**config.mk**
```make
export PLATFORM = asap7
export DESIGN_NAME = chk_run_ctrl_flat
export DESIGN_NICKNAME = d
export VERILOG_FILES = /design/src/rtl/chk_run_ctrl_if.sv /design/src/rtl/chk_run_ctrl.sv /design/src/flat_wrapper.sv
export SDC_FILE = /design/constraint.sdc
export NUM_CORES = 1
export LEC_CHECK = 0
export BUFFER_PORTS_ARGS = -buffer_cell BUFx4_ASAP7_75t_R
export CAP_MARGIN = 20
export CORE_MARGIN = 1
export CORE_UTILIZATION = 39
export CORNER = TC
export CTS_CLUSTER_SIZE = 24
export DETAILED_ROUTE_END_ITERATION = 8
export SETUP_SLACK_MARGIN = 5.0
export SYNTH_ARGS = -nofsm -noshare
export SYNTH_HDL_FRONTEND = slang
export SYNTH_SLANG_ARGS = --single-unit
```
**constraint.sdc**
```tcl
# times in ps, capacitances in fF
create_clock -name clk_i -period 800 [get_ports clk_i]
set_input_delay 240 -clock clk_i [delete_from_list [all_inputs] [get_ports clk_i]]
set_output_delay 240 -clock clk_i [all_outputs]
set_load 2 [all_outputs]
```
**src/rtl/chk_run_ctrl_if.sv**
```systemverilog
`default_nettype none
// +--------------------------------------------------------------------------+
// | chk_run_ctrl_if                                                          |
// | Control/report bundle between the WB registers, checker and run sequencer|
// | Revision: 1.0                                                            |
// +--------------------------------------------------------------------------+
// master = WB control registers plus the checker datapath.
// slave  = chk_run_ctrl.
// The optional first-error fields exist only when CHK_FIRST_ERR_EN is defined.
interface chk_run_ctrl_if #(
  parameter int RUN_LEN_W = 16,
  parameter int ERR_CNT_W = 16
);
  logic                 start_i;
  logic                 stop_i;
  logic [RUN_LEN_W-1:0] run_len_i;
  logic                 err_i;
  logic                 chk_clr_o;
  logic                 chk_en_o;
  logic                 busy_o;
  logic                 rpt_valid_o;
  logic                 rpt_ack_i;
  logic [ERR_CNT_W-1:0] rpt_err_cnt_o;
  logic [RUN_LEN_W-1:0] rpt_cycles_o;
  logic                 rpt_aborted_o;
`ifdef CHK_FIRST_ERR_EN
  logic                 rpt_first_vld_o;
  logic [RUN_LEN_W-1:0] rpt_first_err_o;
`endif

  modport master (
    output start_i, stop_i, run_len_i, err_i, rpt_ack_i,
    input  chk_clr_o, chk_en_o, busy_o, rpt_valid_o,
           rpt_err_cnt_o, rpt_cycles_o, rpt_aborted_o
`ifdef CHK_FIRST_ERR_EN
    , input rpt_first_vld_o, rpt_first_err_o
`endif
  );

  modport slave (
    input  start_i, stop_i, run_len_i, err_i, rpt_ack_i,
    output chk_clr_o, chk_en_o, busy_o, rpt_valid_o,
           rpt_err_cnt_o, rpt_cycles_o, rpt_aborted_o
`ifdef CHK_FIRST_ERR_EN
    , output rpt_first_vld_o, rpt_first_err_o
`endif
  );
endinterface
`default_nettype wire

```
**src/rtl/chk_run_ctrl.sv**
```systemverilog
`default_nettype none
// +--------------------------------------------------------------------------+
// | chk_run_ctrl                                                             |
// | One checker run per start rising edge: clear, timed enable, error count, |
// | held report. Optional first-error capture via macro CHK_FIRST_ERR_EN.    |
// | Revision: 1.0                                                            |
// +--------------------------------------------------------------------------+
module chk_run_ctrl #(
  parameter int RUN_LEN_W  = 16,
  parameter int ERR_CNT_W  = 16,
  parameter int CLR_CYCLES = 4
) (
  input  wire logic     clk_i,
  input  wire logic     rst_i,
  chk_run_ctrl_if.slave bus
);

  localparam logic [1:0] ST_IDLE   = 2'd0;
  localparam logic [1:0] ST_CLEAR  = 2'd1;
  localparam logic [1:0] ST_RUN    = 2'd2;
  localparam logic [1:0] ST_REPORT = 2'd3;

  localparam int CLR_W = (CLR_CYCLES > 1) ? $clog2(CLR_CYCLES) : 1;

  localparam logic [CLR_W-1:0]     C_CLR_LAST = CLR_W'(CLR_CYCLES - 1);
  localparam logic [CLR_W-1:0]     C_CLR_ONE  = CLR_W'(1);
  localparam logic [RUN_LEN_W-1:0] C_RUN_ONE  = RUN_LEN_W'(1);
  localparam logic [ERR_CNT_W-1:0] C_ERR_ONE  = ERR_CNT_W'(1);
  localparam logic [ERR_CNT_W-1:0] C_ERR_MAX  = '1;

  logic [1:0]           state_q, state_d;
  logic [1:0]           start_hist_q;
  logic [RUN_LEN_W-1:0] run_len_q, run_len_d;
  logic [CLR_W-1:0]     clr_cnt_q, clr_cnt_d;
  logic [RUN_LEN_W-1:0] cyc_q, cyc_d;
  logic [ERR_CNT_W-1:0] err_cnt_q, err_cnt_d;
  logic                 aborted_q, aborted_d;
  logic                 chk_clr_q;
  logic                 chk_en_q;
  logic                 busy_q;
  logic                 rpt_valid_q;
  logic                 start_rise;
`ifdef CHK_FIRST_ERR_EN
  logic                 first_vld_q, first_vld_d;
  logic [RUN_LEN_W-1:0] first_err_q, first_err_d;
`endif

  // A level already high out of reset reads as a rise because the history clears to 0.
  assign start_rise = (start_hist_q == 2'b01);

  always_comb begin
    state_d   = state_q;
    run_len_d = run_len_q;
    clr_cnt_d = clr_cnt_q;
    cyc_d     = cyc_q;
    err_cnt_d = err_cnt_q;
    aborted_d = aborted_q;
`ifdef CHK_FIRST_ERR_EN
    first_vld_d = first_vld_q;
    first_err_d = first_err_q;
`endif
    case (state_q)
      ST_IDLE: begin
        if (start_rise) begin
          state_d   = ST_CLEAR;
          run_len_d = bus.run_len_i;
          clr_cnt_d = '0;
          cyc_d     = '0;
          err_cnt_d = '0;
          aborted_d = 1'b0;
`ifdef CHK_FIRST_ERR_EN
          first_vld_d = 1'b0;
          first_err_d = '0;
`endif
        end
      end
      ST_CLEAR: begin
        clr_cnt_d = clr_cnt_q + C_CLR_ONE;
        if (bus.stop_i) begin
          state_d   = ST_REPORT;
          aborted_d = 1'b1;
        end else if (clr_cnt_q == C_CLR_LAST) begin
          state_d = (run_len_q == '0) ? ST_REPORT : ST_RUN;
        end
      end
      ST_RUN: begin
        cyc_d = cyc_q + C_RUN_ONE;
        if (bus.err_i && (err_cnt_q != C_ERR_MAX)) begin
          err_cnt_d = err_cnt_q + C_ERR_ONE;
        end
`ifdef CHK_FIRST_ERR_EN
        if (bus.err_i && !first_vld_q) begin
          first_vld_d = 1'b1;
          first_err_d = cyc_q;
        end
`endif
        // Completion is tested first so a stop on the final cycle is not an abort.
        if (cyc_d == run_len_q) begin
          state_d = ST_REPORT;
        end else if (bus.stop_i) begin
          state_d   = ST_REPORT;
          aborted_d = 1'b1;
        end
      end
      ST_REPORT: begin
        if (bus.rpt_ack_i) begin
          state_d = ST_IDLE;
        end
      end
      default: begin
        state_d = ST_IDLE;
      end
    endcase
  end

  always_ff @(posedge clk_i or posedge rst_i) begin
    if (rst_i) begin
      state_q      <= ST_IDLE;
      start_hist_q <= 2'b00;
      run_len_q    <= '0;
      clr_cnt_q    <= '0;
      cyc_q        <= '0;
      err_cnt_q    <= '0;
      aborted_q    <= 1'b0;
      chk_clr_q    <= 1'b0;
      chk_en_q     <= 1'b0;
      busy_q       <= 1'b0;
      rpt_valid_q  <= 1'b0;
    end else begin
      state_q      <= state_d;
      start_hist_q <= {start_hist_q[0], bus.start_i};
      run_len_q    <= run_len_d;
      clr_cnt_q    <= clr_cnt_d;
      cyc_q        <= cyc_d;
      err_cnt_q    <= err_cnt_d;
      aborted_q    <= aborted_d;
      chk_clr_q    <= (state_d == ST_CLEAR);
      chk_en_q     <= (state_d == ST_RUN);
      busy_q       <= (state_d != ST_IDLE);
      rpt_valid_q  <= (state_d == ST_REPORT);
    end
  end

`ifdef CHK_FIRST_ERR_EN
  always_ff @(posedge clk_i or posedge rst_i) begin
    if (rst_i) begin
      first_vld_q <= 1'b0;
      first_err_q <= '0;
    end else begin
      first_vld_q <= first_vld_d;
      first_err_q <= first_err_d;
    end
  end

  assign bus.rpt_first_vld_o = first_vld_q;
  assign bus.rpt_first_err_o = first_err_q;
`endif

  assign bus.chk_clr_o     = chk_clr_q;
  assign bus.chk_en_o      = chk_en_q;
  assign bus.busy_o        = busy_q;
  assign bus.rpt_valid_o   = rpt_valid_q;
  assign bus.rpt_err_cnt_o = err_cnt_q;
  assign bus.rpt_cycles_o  = cyc_q;
  assign bus.rpt_aborted_o = aborted_q;

endmodule
`default_nettype wire

```
**src/flat_wrapper.sv**
```systemverilog
// flat-port wrapper written by rule: the top's interface ports become plain ports
module chk_run_ctrl_flat 
#(
  parameter int RUN_LEN_W  = 16,
  parameter int ERR_CNT_W  = 16,
  parameter int CLR_CYCLES = 4
)
  (clk_i, rst_i, bus_start_i, bus_stop_i, bus_run_len_i, bus_err_i, bus_rpt_ack_i, bus_chk_clr_o, bus_chk_en_o, bus_busy_o, bus_rpt_valid_o, bus_rpt_err_cnt_o, bus_rpt_cycles_o, bus_rpt_aborted_o);
  chk_run_ctrl_if #(.RUN_LEN_W(RUN_LEN_W), .ERR_CNT_W(ERR_CNT_W)) bus_i ();
  input  wire logic clk_i;
  input  wire logic rst_i;
  input wire logic [$bits(bus_i.start_i)-1:0] bus_start_i;
  input wire logic [$bits(bus_i.stop_i)-1:0] bus_stop_i;
  input wire logic [$bits(bus_i.run_len_i)-1:0] bus_run_len_i;
  input wire logic [$bits(bus_i.err_i)-1:0] bus_err_i;
  input wire logic [$bits(bus_i.rpt_ack_i)-1:0] bus_rpt_ack_i;
  output wire logic [$bits(bus_i.chk_clr_o)-1:0] bus_chk_clr_o;
  output wire logic [$bits(bus_i.chk_en_o)-1:0] bus_chk_en_o;
  output wire logic [$bits(bus_i.busy_o)-1:0] bus_busy_o;
  output wire logic [$bits(bus_i.rpt_valid_o)-1:0] bus_rpt_valid_o;
  output wire logic [$bits(bus_i.rpt_err_cnt_o)-1:0] bus_rpt_err_cnt_o;
  output wire logic [$bits(bus_i.rpt_cycles_o)-1:0] bus_rpt_cycles_o;
  output wire logic [$bits(bus_i.rpt_aborted_o)-1:0] bus_rpt_aborted_o;
  assign bus_i.start_i = bus_start_i;
  assign bus_i.stop_i = bus_stop_i;
  assign bus_i.run_len_i = bus_run_len_i;
  assign bus_i.err_i = bus_err_i;
  assign bus_i.rpt_ack_i = bus_rpt_ack_i;
  assign bus_chk_clr_o = bus_i.chk_clr_o;
  assign bus_chk_en_o = bus_i.chk_en_o;
  assign bus_busy_o = bus_i.busy_o;
  assign bus_rpt_valid_o = bus_i.rpt_valid_o;
  assign bus_rpt_err_cnt_o = bus_i.rpt_err_cnt_o;
  assign bus_rpt_cycles_o = bus_i.rpt_cycles_o;
  assign bus_rpt_aborted_o = bus_i.rpt_aborted_o;
  chk_run_ctrl #(.RUN_LEN_W(RUN_LEN_W), .ERR_CNT_W(ERR_CNT_W), .CLR_CYCLES(CLR_CYCLES)) u_core (.clk_i(clk_i), .rst_i(rst_i), .bus(bus_i));
endmodule
```
# After elaboration in Yosys (flattened, before gate mapping)
# Index checks and enable logic that the tools add are counted.
[word_totals]
n_memories = 0
inputBits = 22
romBits = 0
reg_bits = 59
out_inout_bits = 37
word_cells = 57
latch_bits = 0
mem_bits_rw = 0
[classes]
div = 0
order_cmp = 0
mul = 0
shift = 0
muxes = 18
n_eq_ne = 13
n_addsub = 3
reduce_logical = 12
bitwise = 0
[op_table]
columns = ["cell", "n"]
rows = [
  ["$pmux 16 s2", 2],
  ["$add 16x1->16 const B", 2],
  ["$mux 16", 2],
  ["$eq 16x16->1", 1],
  ["$logic_not 16->1", 1],
  ["$ne 16x16->1 const B", 1],
  ["$mux 2", 7],
  ["$eq 2x2->1 const B", 5],
  ["$pmux 2 s4", 1],
  ["$eq 2x1->1 const B", 3],
  ["$reduce_and 2->1", 3],
  ["$reduce_and 3->1", 2],
  ["$reduce_bool 2->1", 3],
  ["$mux 1", 4],
  ["$ne 2x1->1 const B", 2],
  ["$pmux 2 s2", 1],
  ["$pmux 1 s3", 1],
  ["$reduce_bool 3->1", 1],
  ["$add 2x1->2 const B", 1],
  ["$logic_not 2->1", 1],
  ["$ne 2x2->1 const B", 1],
  ["$logic_and 1x1->1", 1],
]

# Longest topological paths before layout
# Gate-level depths: netlist of the first run.
[logic_depth]
ltp_word = 6
depth_mapped = 9
ltp_nobuf = 7

# Least setup slack after synthesis of the first run
# Ideal clock, no wire load.
[synth_path]
path_kind = "input to register"
start = "input port bus_err_i"
end = "register u_core.err_cnt_q[1] (netlist: u_core.bus.rpt_err_cnt_o[1])"
path_stages = 6
t_arrival_ps = 367.6
setup_time_ps = 18.8
setup_slack_ps = 413.6
required_time_ps = 781.2
path_buffers = 2
cell_sequence = "OA211x2 > BUFx6f > NOR2x2 > BUFx6f > AO21x1 > AO21x2"
[synth_via]
elab_chain_cells = 3
[synth_rtl]
columns = ["item", "line_no", "rtl"]
rows = [
  ["start, declared", "flat_wrapper.sv:15", "input wire logic [$bits(bus_i.err_i)-1:0] bus_err_i;"],
  ["$logic_and 1x1->1", "chk_run_ctrl.sv:88", "if (bus.err_i && (err_cnt_q != C_ERR_MAX)) begin"],
  ["$ne 2x1->1 (no source line)", "--", ""],
  ["$reduce_and 3->1 (no source line)", "--", ""],
  ["end signal, assigned", "chk_run_ctrl.sv:135", "err_cnt_q <= err_cnt_d;"],
  ["end, declared", "chk_run_ctrl.sv:36", "logic [ERR_CNT_W-1:0] err_cnt_q, err_cnt_d;"],
]
# Every way passes these cells.
# A chain may end at the register's enable or synchronous reset.

# Final worst setup path of the first run
[layout_path]
start = "register u_core.cyc_q[0] (netlist: u_core.bus.rpt_cycles_o[0])"
end = "output port bus_rpt_cycles_o[0]"
[layout_lines]
columns = ["item", "line_no", "rtl"]
rows = [
  ["start, declared", "chk_run_ctrl.sv:35", "logic [RUN_LEN_W-1:0] cyc_q, cyc_d;"],
  ["start signal, assigned", "chk_run_ctrl.sv:134", "cyc_q <= cyc_d;"],
  ["end, declared", "flat_wrapper.sv:22", "output wire logic [$bits(bus_i.rpt_cycles_o)-1:0] bus_rpt_cycles_o;"],
]
# No word-level cell between the ends.

==> results of run 1 <==
==> registers in the layout (all words and copies together), names as in the netlist <==
signal / flops
u_core.bus.rpt_cycles_o: 16
u_core.bus.rpt_err_cnt_o: 16
u_core.run_len_q: 16
u_core.clr_cnt_q: 2
u_core.start_hist_q: 2
u_core.state_q: 2
u_core.bus.busy_o: 1
u_core.bus.chk_clr_o: 1
u_core.bus.chk_en_o: 1
u_core.bus.rpt_aborted_o: 1
u_core.bus.rpt_valid_o: 1
==> Yosys cell counts, types with 4 or more instances <==
library cell  count
AND2x2            6
XOR2x2            4
AND3x1           20
BUFx6f            4
AO21x2            6
OA211x2           4
AND5x1            6
NOR2x1           15
XNOR2x2          17
OR2x2            11
OR3x1            11
OAI22x1           5
BUFx3             5
OA21x2           26
NAND2x1          19
AO21x1           39
AO32x1            4
BUFx2             7
AND4x1            6
OR4x1            10
OAI21x1           6
INVx1            52
DFFASRHQNx1      59
==> logic make-up (layout without fill, tap and decap cells) <==
kind of cell / after synthesis / in the layout / synth area share
xor gates and xnor gates: 21 / 21 / 0.0651
AOI/OAI and AO/OA: 101 / 101 / 0.207
buffers and inverters: 70 / 130 / 0.0758
and+or+nand+nor: 116 / 116 / 0.216
DFF: 59 / 59 / 0.432
adders and majority gates: 1 / 1 / 0.00254
other: 1 / 59 / 0.000845
==> critical path, delay by kind of cell, from the launching register on <==
family	cells	cell delay, ps
flip-flops	1	84
buffers and inverters	2	74
==> power groups by stage <==
stage	registers [mW]	logic, mW	clock network (mW)
3_5_place_dp	0.136	0.172	0
5_1_grt	0.136	0.181	0.0749
3_3_place_gp	0.136	0.170	0
6_report	0.134	0.172	0.0713
4_1_cts	0.134	0.172	0.0724
2_1_floorplan	0.127	0.155	0
==> metrics by stage <==
step | total power [mW] | worst slack [ps]
3_3_place_gp | 0.306 | 371
3_5_place_dp | 0.308 | 367
5_1_grt | 0.392 | 332
2_1_floorplan | 0.282 | 411
4_1_cts | 0.379 | 340
6_report | 0.377 | 341
==> placed cells by master (no fill, tap or decap), types with 6 or more instances in the layout <==
master / Yosys / routed
AND2x2: 6 / 6
AND3x1: 20 / 20
AND4x1: 6 / 6
AND5x1: 6 / 6
AO21x1: 39 / 39
AO21x2: 6 / 6
BUFx4: 0 / 67
DFFASRHQNx1: 59 / 59
INVx1: 52 / 51
NAND2x1: 19 / 19
NOR2x1: 15 / 15
OA21x2: 26 / 26
OAI21x1: 6 / 6
OR2x2: 11 / 11
OR3x1: 11 / 11
OR4x1: 10 / 10
TIEHIx1: 1 / 59
XNOR2x2: 17 / 17
==> layout make-up <==
class	count	share of cell area
timing repair buffer	60	0.0965
tap	84	0.0388
clock buffer	14	0.0261
inverter	54	0.0381
multi-input combinational	239	0.402
sequential	59	0.354
tie	59	0.0409
clock inverter	2	0.00300
==> layer usage <==
layer  share of wire  wire length (um)  up-vias  global-route usage
M4             0.075                79       44              0.0241
M3              0.45               478      180               0.132
M6                 0                 0        0                   0
M5             0.034                36        0              0.0252
M2              0.44               460     2115               0.179
M1                 -                 -     1434                   -
M7                 0                 0        -                   0
==> path summary, 6_finish.rpt <==
check	from	endpoint	cells past startpoint
setup / recovery	u_core.bus.rpt_cycles_o[0]	bus_rpt_cycles_o[0]	2
hold / removal	u_core.start_hist_q[0]	u_core.start_hist_q[1]	1
setup reg to reg	u_core.bus.rpt_cycles_o[1]	u_core.bus.rpt_valid_o	7
hold reg to reg	u_core.start_hist_q[0]	u_core.start_hist_q[1]	1
max in group asynchronous	rst_i	u_core.bus.rpt_err_cnt_o[12]	3
min in group asynchronous	rst_i	u_core.bus.chk_clr_o	3
==> metrics.csv, run 1 <==
stage,metric,value,unit
clock_tree,tritoncts,done,
clock_tree,path_clk_slew,21,ps
clock_tree,cts_made_buffers,9,
timing,timing.hold.ws,59.0,ps
cells_and_area,syn_to_final_growth,22.0,%
route,first_pass_iters,4,
clock_tree,cts_hold_repair.buffers,0,
clock_tree,clockBufferDepth,2,
route,ant_nets,0,
route,vias_per_cell,6.61,
timing,worstMarginPinSlew,190,ps
die,die-area,183,um2
synthesis,syn_area,51.7,um2
setup_path,path_max_fanout,7,
clock_tree,cts_root_buf,BUFx4,
placed_design,hpwl,776,um
synthesis,yosysWarnings,1,
power_and_ir_drop,pwr-share-comb,0.456,
grt,grt_first_pass_wirelength,1680,um
timing,final.setup.tns,0,ps
setup_path,critPathLaunchType,flip-flop,
timing,relSlewSlack,0.406,
setup_path,path_cells,INVx1 -> BUFx4,
placed_design,dpl.cell_count,555,
cells_and_area,diodes,0,
setup_path,path_class,flip-flop to primary output,
setup_path,cp_data_required_time,560,ps
clock_tree,clock_sinks,59,
setup_path,critPathArrivalTime,219,ps
synthesis,synthTopCellsByArea,"DFFASRHQNx1 43%, AO21x1 6.6%, XNOR2x2 5.3%",
grt,grt.total_usage,0.0729,
route,wl_per_cell,1.85,um
synthesis,synth_top_area_frac,0.432,
clock_tree,htreeDepth,3,
die,dieWidth,13.5,um
clock_tree,cts_setup_buffers,0,
power_and_ir_drop,p_leak,47.8,nW
power_and_ir_drop,powerDensity,5970,nW/um2
route,vias,3773,
synthesis,async_flop_share,1.00,
synthesis,synth_top_area_cell,DFFASRHQNx1,
die,die_h,13.5,um
power_and_ir_drop,ir_worst_vdd,1620,uV
die,rows,42,
timing,slew_violations,0,
timing,rsz0062_at_grt,no,
synthesis,yosysUniqueCellTypes,41,
setup_path,cp-end-kind,primary output,
synthesis,seq_area_frac_synth,0.432,
grt,grt_max_degree,60,
power_and_ir_drop,power.share.sequential,0.355,
timing,max_freq,2.18,GHz
cells_and_area,nFillCells,719,
synthesis,synth_seq_cells,59,
cells_and_area,drive_above_1_share,0.345,
synthesis,syn-mean-instance-area,0.140,um2
setup_path,ff2ff_setup_slack,403,ps
route,finalWirelength,1060,um
timing,fin_crit,459,ps
min_path,hold_path.class,flip-flop to flip-flop,
synthesis,ys.flop_type,DFFASRHQNx1,
power_and_ir_drop,power.switching,0.144,mW
route,dr.first_iter.drc_count,38,
grt,grt_pass1_vias,3463,
synthesis,synthCells,369,
power_and_ir_drop,swShare,0.382,
clock_tree,clkLatencyLatePin,61,ps
timing,setup_viol,0,
setup_path,cp_slowest_cell,DFFASRHQNx1,
route,post-route-drc-count,0,
cells_and_area,post-route-util,0.486,
timing,period_share,0.573,
cells_and_area,regArea,22.4,um2
placed_design,routabilityCongestion,0.538,
power_and_ir_drop,power_frac_clock,0.189,
power_and_ir_drop,internal_power,0.233,mW
die,core,130,um2
cells_and_area,fin_area,63.1,um2
timing,hold_viol,0,
die,start_util,0.399,
cells_and_area,fin_cells,571,
run,maxCapViolCount,0,
setup_path,slowest_delay,84,ps
cells_and_area,final_nets,504,
outcome,status,completed,
timing,fin_worst_skew,4.01,ps
cells_and_area,multiInputGateArea,25.4,um2
clock_tree,post_cts_resized,0,
die,io-pin-count,59,
placed_design,io_buffers,58,
grt,grt-ovfl-total,0,
placed_design,placed_cell_area,61.3,um2
No activity file was read; power rests on OpenSTA's default activity.
==> run 2: changes to the inputs <==
Settings changed: ABC_AREA set to 1.
Clock period 800 ps to 460 ps, I/O delays scaled along.
==> run 2 against run 1 <==
Synthesized area rose by 15%. Setup slack got worse by 290 ps. Final area rose by 13%. Cell count rose by 17%. Flip-flop and latch count did not move. Combinational power rose by 110%. Clock power rose by 68%. Largest power group unchanged.
==> metrics.csv, run 2 <==
stage,metric,value,unit,change
cells_and_area,syn_to_final_growth,19.8,%,
timing,max_freq,2.46,GHz,
route,wl_m3,576,um,+21%
synthesis,synthTopCellsByArea,"DFFASRHQNx1 37%, NOR2x1 9.1%, NAND2x1 7.5%",,
synthesis,ys.flop_type,DFFASRHQNx1,,
clock_tree,cts_setup_buffers,0,,unchanged
grt,grt-ovfl-total,0,,unchanged
clock_tree,tritoncts,done,,
route,ant_nets,0,,unchanged
grt,grt_max_degree,33,,-45%
timing,timing.hold.ws,48.0,ps,-10.9 ps
setup_path,critPathLaunchType,flip-flop,,
cells_and_area,final_nets,598,,+19%
setup_path,cp-end-kind,flip-flop,,
route,wl_m2,506,um,+10%
synthesis,syn-mean-instance-area,0.131,um2,-6.9%
setup_path,critPathLaunch,u_core.bus.rpt_err_cnt_o[0],,
die,core,150,um2,+15%
run,maxCapViolCount,0,,unchanged
synthesis,synth_top_area_cell,DFFASRHQNx1,,
die,rows,45,,+7.1%
route,dr.first_iter.drc_count,105,,+180%
die,io-pin-count,59,,unchanged
route,routed.top_layer,M5,,
setup_path,path_cells,INVx5 -> NAND2x2 -> NOR2x2 -> NAND2x2 -> NOR2x2 -> AND3x2 -> NAND2x2 -> NOR2x2 -> NAND2x2 -> OAI21x1 -> NAND2x2 -> BUFx3 -> NOR2x1 -> AOI21x1,,
outcome,status,completed,,
setup_path,critPathArrivalTime,449,ps,+230 ps
timing,fin_crit,406,ps,
clock_tree,cts_hold_repair.buffers,0,,unchanged
clock_tree,path_clk_slew,20,ps,about the same
route,finalWirelength,1200,um,+14%
min_path,worstHoldStart,u_core.start_hist_q[0],,
setup_path,path_max_fanout,14,,+7
cells_and_area,diodes,0,,unchanged
timing,period_share,0.882,,
timing,worstMarginPinSlew,134,ps,-55.6 ps
clock_tree,clockBufferDepth,2,,unchanged
placed_design,io_buffers,58,,unchanged
grt,grt_first_pass_wirelength,1960,um,+17%
grt,grt_pass1_vias,3995,,+15%
synthesis,async_flop_share,1.00,,unchanged
cells_and_area,regArea,22.4,um2,unchanged
die,dieWidth,14.4,um,+6.3%
synthesis,seq_area_frac_synth,0.375,,-0.0574
cells_and_area,multiInputGateArea,32.2,um2,+27%
die,start_util,0.399,,about the same
die,die-area,206,um2,+13%
power_and_ir_drop,ir_worst_vdd,2750,uV,+70%
synthesis,synthCells,457,,+24%
timing,fin_worst_skew,3.46,ps,-0.545 ps
synthesis,yosysUniqueCellTypes,33,,-20%
cells_and_area,layout_commonest_cell,INVx1,,
power_and_ir_drop,p_leak,51.3,nW,+7.4%
timing,hold_viol,0,,unchanged
setup_path,crit_top_cell,NAND2x2,,
synthesis,yosysMostFrequentCell,INVx1,,
clock_tree,cts_made_buffers,9,,unchanged
die,die_h,14.4,um,+6.3%
clock_tree,cts_root_buf,BUFx4,,
cells_and_area,mostFrequentLayoutCells,"73 x INVx1, 67 x BUFx4, 62 x NOR2x1, 59 x DFFASRHQNx1, 59 x TIEHIx1",,
setup_path,cp_slowest_cell,DFFASRHQNx1,,
route,post-route-drc-count,0,,unchanged
route,vias,4115,,+9.1%
setup_path,path_delay_family,simple AND/OR/NAND/NOR gates,,
route,first_pass_iters,4,,unchanged
route,vias_per_cell,6.15,,-6.9%
synthesis,syn_area,59.7,um2,+15%
route,dr_wl_m4,75,um,-5.1%
route,wl_per_cell,1.79,um,-3.1%
timing,rsz0062_at_grt,no,,
timing,relSlewSlack,0.580,,+0.174
clock_tree,clock_sinks,59,,unchanged
cells_and_area,drive_above_1_share,0.225,,-0.120
timing,setup_viol,0,,unchanged
grt,grt.total_usage,0.0746,,+0.00164
timing,slew_violations,0,,unchanged
synthesis,yosysWarnings,1,,unchanged
power_and_ir_drop,powerDensity,10000,nW/um2,+68%
placed_design,hpwl,936,um,+21%
setup_path,path_class,flip-flop to flip-flop,,
clock_tree,post_cts_resized,0,,unchanged
clock_tree,htreeDepth,3,,unchanged
cells_and_area,nFillCells,811,,+13%
synthesis,synth_seq_cells,59,,unchanged
synthesis,synth_commonest_cells,"74 x INVx1, 62 x NOR2x1, 59 x DFFASRHQNx1",,
setup_path,slowest_delay,84,ps,about the same
setup_path,cp_data_required_time,503,ps,-57 ps
timing,final.setup.tns,0,ps,unchanged
setup_path,crit_buf_inv,2,,unchanged
setup_path,r2r_start,u_core.bus.rpt_err_cnt_o[0],,
min_path,hold_path.class,flip-flop to flip-flop,,
synthesis,synth_top_area_frac,0.375,,-0.0574
placed_design,routabilityCongestion,0.542,,+0.76%
clock_tree,clkLatencyLatePin,62,ps,about the same
-- run 2: area by class of cell --
class                      count  area share
multi-input combinational    305       0.450
clock inverter                 1     0.00102
inverter                      78      0.0496
timing repair buffer          64      0.0909
clock buffer                  13      0.0230
tap                           90      0.0367
sequential                    59       0.313
tie                           59      0.0361
-- run 2: path summary, 6_finish.rpt --
path / to / slack [ps] / depth (start not counted)
setup / recovery: u_core.bus.rpt_err_cnt_o[14] / 54 / 14
hold / removal: u_core.start_hist_q[1] / 48 / 1
setup reg to reg: u_core.bus.rpt_err_cnt_o[14] / 54 / 14
hold reg to reg: u_core.start_hist_q[1] / 48 / 1
max in group asynchronous: u_core.bus.rpt_err_cnt_o[4] / 259 / 3
min in group asynchronous: u_core.bus.rpt_err_cnt_o[1] / 106 / 2
-- run 2: power breakdown --
| group | internal, mW | leakage, nW | switching (mW) |
|---|---|---|---|
| registers | 0.180 | 9.30 | 0.0564 |
| logic | 0.155 | 39.8 | 0.206 |
| clock network | 0.0666 | 2.17 | 0.0539 |
-- run 2: worst reg2reg max path, stage delays in order, from the launching register on --
cell	delay [ps]
DFFASRHQNx1	84
INVx5	15
NAND2x2	16
NOR2x2	15
NAND2x2	21
NOR2x2	17
AND3x2	27
NAND2x2	18
NOR2x2	18
NAND2x2	29
OAI21x1	27
NAND2x2	17
BUFx3	42
NOR2x1	26
AOI21x1	15
-- run 2: cells by family (layout without fill, tap and decap cells) --
family | count (synthesis) | in the layout | synth area share
and+or+nand+nor | 186 | 186 | 0.314
AOI/OAI and AO/OA | 107 | 107 | 0.193
buffers and inverters | 92 | 156 | 0.0853
DFF | 59 | 59 | 0.375
xor gates and xnor gates | 12 | 12 | 0.0323
other | 1 | 59 | 0.000733
-- run 2: per-stage QoR --
stage | utilization | instances | setup WS [ps] | total power, mW | cell area, um2
finish | 0.478 | 669 | 54.3 | 0.718 | 71.5
global route | 0.478 | 669 | 36.0 | 0.752 | 71.5
CTS | 0.478 | 669 | 54.0 | 0.724 | 71.5
detailed placement | 0.466 | 655 | 51.1 | 0.603 | 69.8
global placement | 0.466 | 655 | 59.4 | 0.600 | 69.8
floorplan | - | 515 | 83.7 | 0.548 | 62.2
-- run 2: routing by layer --
layer / vias up / global-route usage
M4: 44 / 0.0181
M5: 0 / 0.0292
M7: - / 0
M6: 0 / 0
M2: 2259 / 0.174
M1: 1645 / -
M3: 167 / 0.144
==> run 3: changes to the inputs <==
Settings changed: CORE_UTILIZATION 39 to 37.
==> run 3 against run 2 <==
Non-clock buffer count is the same. Power up 0.24%. Combinational power about the same. Critical path type unchanged. Critical endpoint unchanged. First-iteration DRC count grew 19%.
==> metrics.csv, run 3 (synthesized netlist as in run 2, its figures left out) <==
stage,metric,value,unit,change
outcome,status,completed,,
cells_and_area,drive_above_1_share,0.227,,+0.00267
route,first_pass_iters,2,,-2
route,wl_m3,605,um,+5.0%
die,core,157,um2,+4.9%
timing,setup_viol,0,,unchanged
power_and_ir_drop,ir_worst_vdd,2320,uV,-16%
die,io-pin-count,59,,unchanged
clock_tree,path_clk_slew,24,ps,+4 ps
cells_and_area,syn_to_final_growth,20.1,%,
placed_design,hpwl,951,um,+1.6%
setup_path,slowest_delay,86,ps,about the same
route,dr.first_iter.drc_count,125,,+19%
placed_design,placed_cell_area,70.0,um2,+0.25%
clock_tree,cts_setup_buffers,0,,unchanged
placed_design,routabilityCongestion,0.533,,-1.6%
cells_and_area,post-route-util,0.457,,-0.0214
route,wl_per_cell,1.82,um,+1.4%
clock_tree,clockBufferDepth,2,,unchanged
setup_path,path_delay_family,simple AND/OR/NAND/NOR gates,,
setup_path,critPathLaunchType,flip-flop,,
clock_tree,post_cts_resized,0,,unchanged
power_and_ir_drop,powerDensity,10000,nW/um2,about the same
route,vias,4255,,+3.4%
setup_path,cp.depth,14,,unchanged
cells_and_area,nFillCells,880,,+8.5%
cells_and_area,mostFrequentLayoutCells,"73 x INVx1, 67 x BUFx4, 62 x NOR2x1, 59 x DFFASRHQNx1, 59 x TIEHIx1",,
power_and_ir_drop,fin_total_pwr,0.720,mW,+0.24%
clock_tree,clkLatencyLatePin,64,ps,+2 ps
power_and_ir_drop,p_leak,51.5,nW,+0.42%
setup_path,path_max_fanout,10,,-4
setup_path,critPathLaunch,u_core.bus.rpt_err_cnt_o[0],,
timing,slew_violations,0,,unchanged
cells_and_area,final_nets,598,,unchanged
grt,grt.total_usage,0.0736,,-0.000960
setup_path,cp_slowest_cell,DFFASRHQNx1,,
cells_and_area,diodes,0,,unchanged
route,post-route-drc-count,0,,unchanged
setup_path,path_cells,INVx5 -> NAND2x2 -> NOR2x2 -> NAND2x2 -> NOR2x2 -> AND3x2 -> NAND2x2 -> NOR2x2 -> NAND2x2 -> OAI21x1 -> NAND2x2 -> BUFx6f -> NOR2x1 -> AOI21x1,,
die,die-area,216,um2,+4.6%
timing,relSlewSlack,0.563,,-0.0169
timing,hold_viol,0,,unchanged
timing,final.setup.tns,0,ps,unchanged
setup_path,r2r_start,u_core.bus.rpt_err_cnt_o[0],,
grt,grt_max_degree,33,,unchanged
clock_tree,tritoncts,done,,
run,maxCapViolCount,0,,unchanged
die,start_util,0.380,,-0.0187
setup_path,crit_top_cell,NAND2x2,,
timing,worstMarginPinSlew,140,ps,+5.40 ps
setup_path,cp-endpoint,u_core.bus.rpt_err_cnt_o[14],,
route,routed.top_layer,M5,,
clock_tree,htreeDepth,3,,unchanged
die,die_h,14.7,um,+2.3%
min_path,hold_path.class,flip-flop to flip-flop,,
setup_path,cp-end-kind,flip-flop,,
route,vias_per_cell,6.32,,+2.8%
route,dr_wl_m4,89,um,+19%
clock_tree,cts_hold_repair.buffers,0,,unchanged
cells_and_area,layout_commonest_cell,INVx1,,
setup_path,reg2reg_to,u_core.bus.rpt_err_cnt_o[14],,
setup_path,path_class,flip-flop to flip-flop,,
die,rows,46,,+2.2%
die,dieWidth,14.7,um,+2.3%
grt,grt-ovfl-total,0,,unchanged
timing,fin_crit,412,ps,+5.85 ps
timing,max_freq,2.43,GHz,-1.4%
setup_path,cp_data_required_time,505,ps,+2 ps
timing,fin_worst_skew,4.11,ps,+0.651 ps
timing,period_share,0.895,,+0.0127
grt,grt_pass1_vias,4039,,+1.1%
route,finalWirelength,1220,um,+2.0%
clock_tree,cts_root_buf,BUFx4,,
clock_tree,cts_made_buffers,9,,unchanged
setup_path,r2r_cells,14,,unchanged
setup_path,ff2ff_setup_slack,48,ps,-6 ps
setup_path,crit_buf_inv,2,,unchanged
cells_and_area,fin_area,71.7,um2,+0.22%
clock_tree,clock_sinks,59,,unchanged
placed_design,io_buffers,58,,unchanged
route,ant_nets,0,,unchanged
grt,grt_first_pass_wirelength,1990,um,+1.7%
route,wl_m2,486,um,-4.0%
timing,rsz0062_at_grt,no,,
setup_path,critPathArrivalTime,456,ps,+8 ps
-- run 3: changes by cell type in the layout (fill, tap and decap cells not counted), sizes merged --
cell  delta
BUF      -3
INV      +5
-- run 3: where the power goes --
group,switching (mW),internal [mW],leakage [nW]
Combinational,0.207,0.157,40.1
Clock,0.0674,0.0515,2.10
Sequential,0.0569,0.180,9.30
-- run 3: routing by layer --
| metal | GRT usage | vias up |
|---|---|---|
| M1 | - | 1647 |
| M7 | 0 | - |
| M2 | 0.166 | 2361 |
| M5 | 0.0268 | 0 |
| M3 | 0.147 | 201 |
| M6 | 0 | 0 |
| M4 | 0.0197 | 46 |
-- run 3: final cells by class --
| cell class | instances | area (um2) | area share |
|---|---|---|---|
| clock inverters | 6 | 0.583 | 0.00814 |
| clock buffers | 10 | 1.12 | 0.0157 |
| inverters | 78 | 3.54 | 0.0494 |
| repair buffers | 64 | 6.62 | 0.0924 |
| well taps | 92 | 2.68 | 0.0374 |
| multi-input cells | 305 | 32.2 | 0.449 |
| tie cells | 59 | 2.58 | 0.0360 |
| flip-flops and latches | 59 | 22.4 | 0.312 |
-- run 3: worst min-delay path by stage --
| stage | startpoint | to | cells after the start |
|---|---|---|---|
| final | u_core.start_hist_q[0] | u_core.start_hist_q[1] | 1 |
| after global routing | u_core.start_hist_q[0] | u_core.start_hist_q[1] | 1 |
| after floorplan | u_core.start_hist_q[0] | u_core.start_hist_q[1] | 1 |
| after CTS | u_core.start_hist_q[0] | u_core.start_hist_q[1] | 1 |
| after detailed placement | u_core.start_hist_q[0] | u_core.start_hist_q[1] | 1 |
| after global placement | u_core.start_hist_q[0] | u_core.start_hist_q[1] | 1 |
-- run 3: stage by stage --
step           hold WS, ps  setup WS [ps]  instances
4_1_cts               51.6           48.1        673
5_1_grt               54.4           28.7        673
3_3_place_gp          52.1           59.4        657
6_report              49.6           48.5        673
3_5_place_dp          52.2           50.8        657
2_1_floorplan         48.1           83.7        515
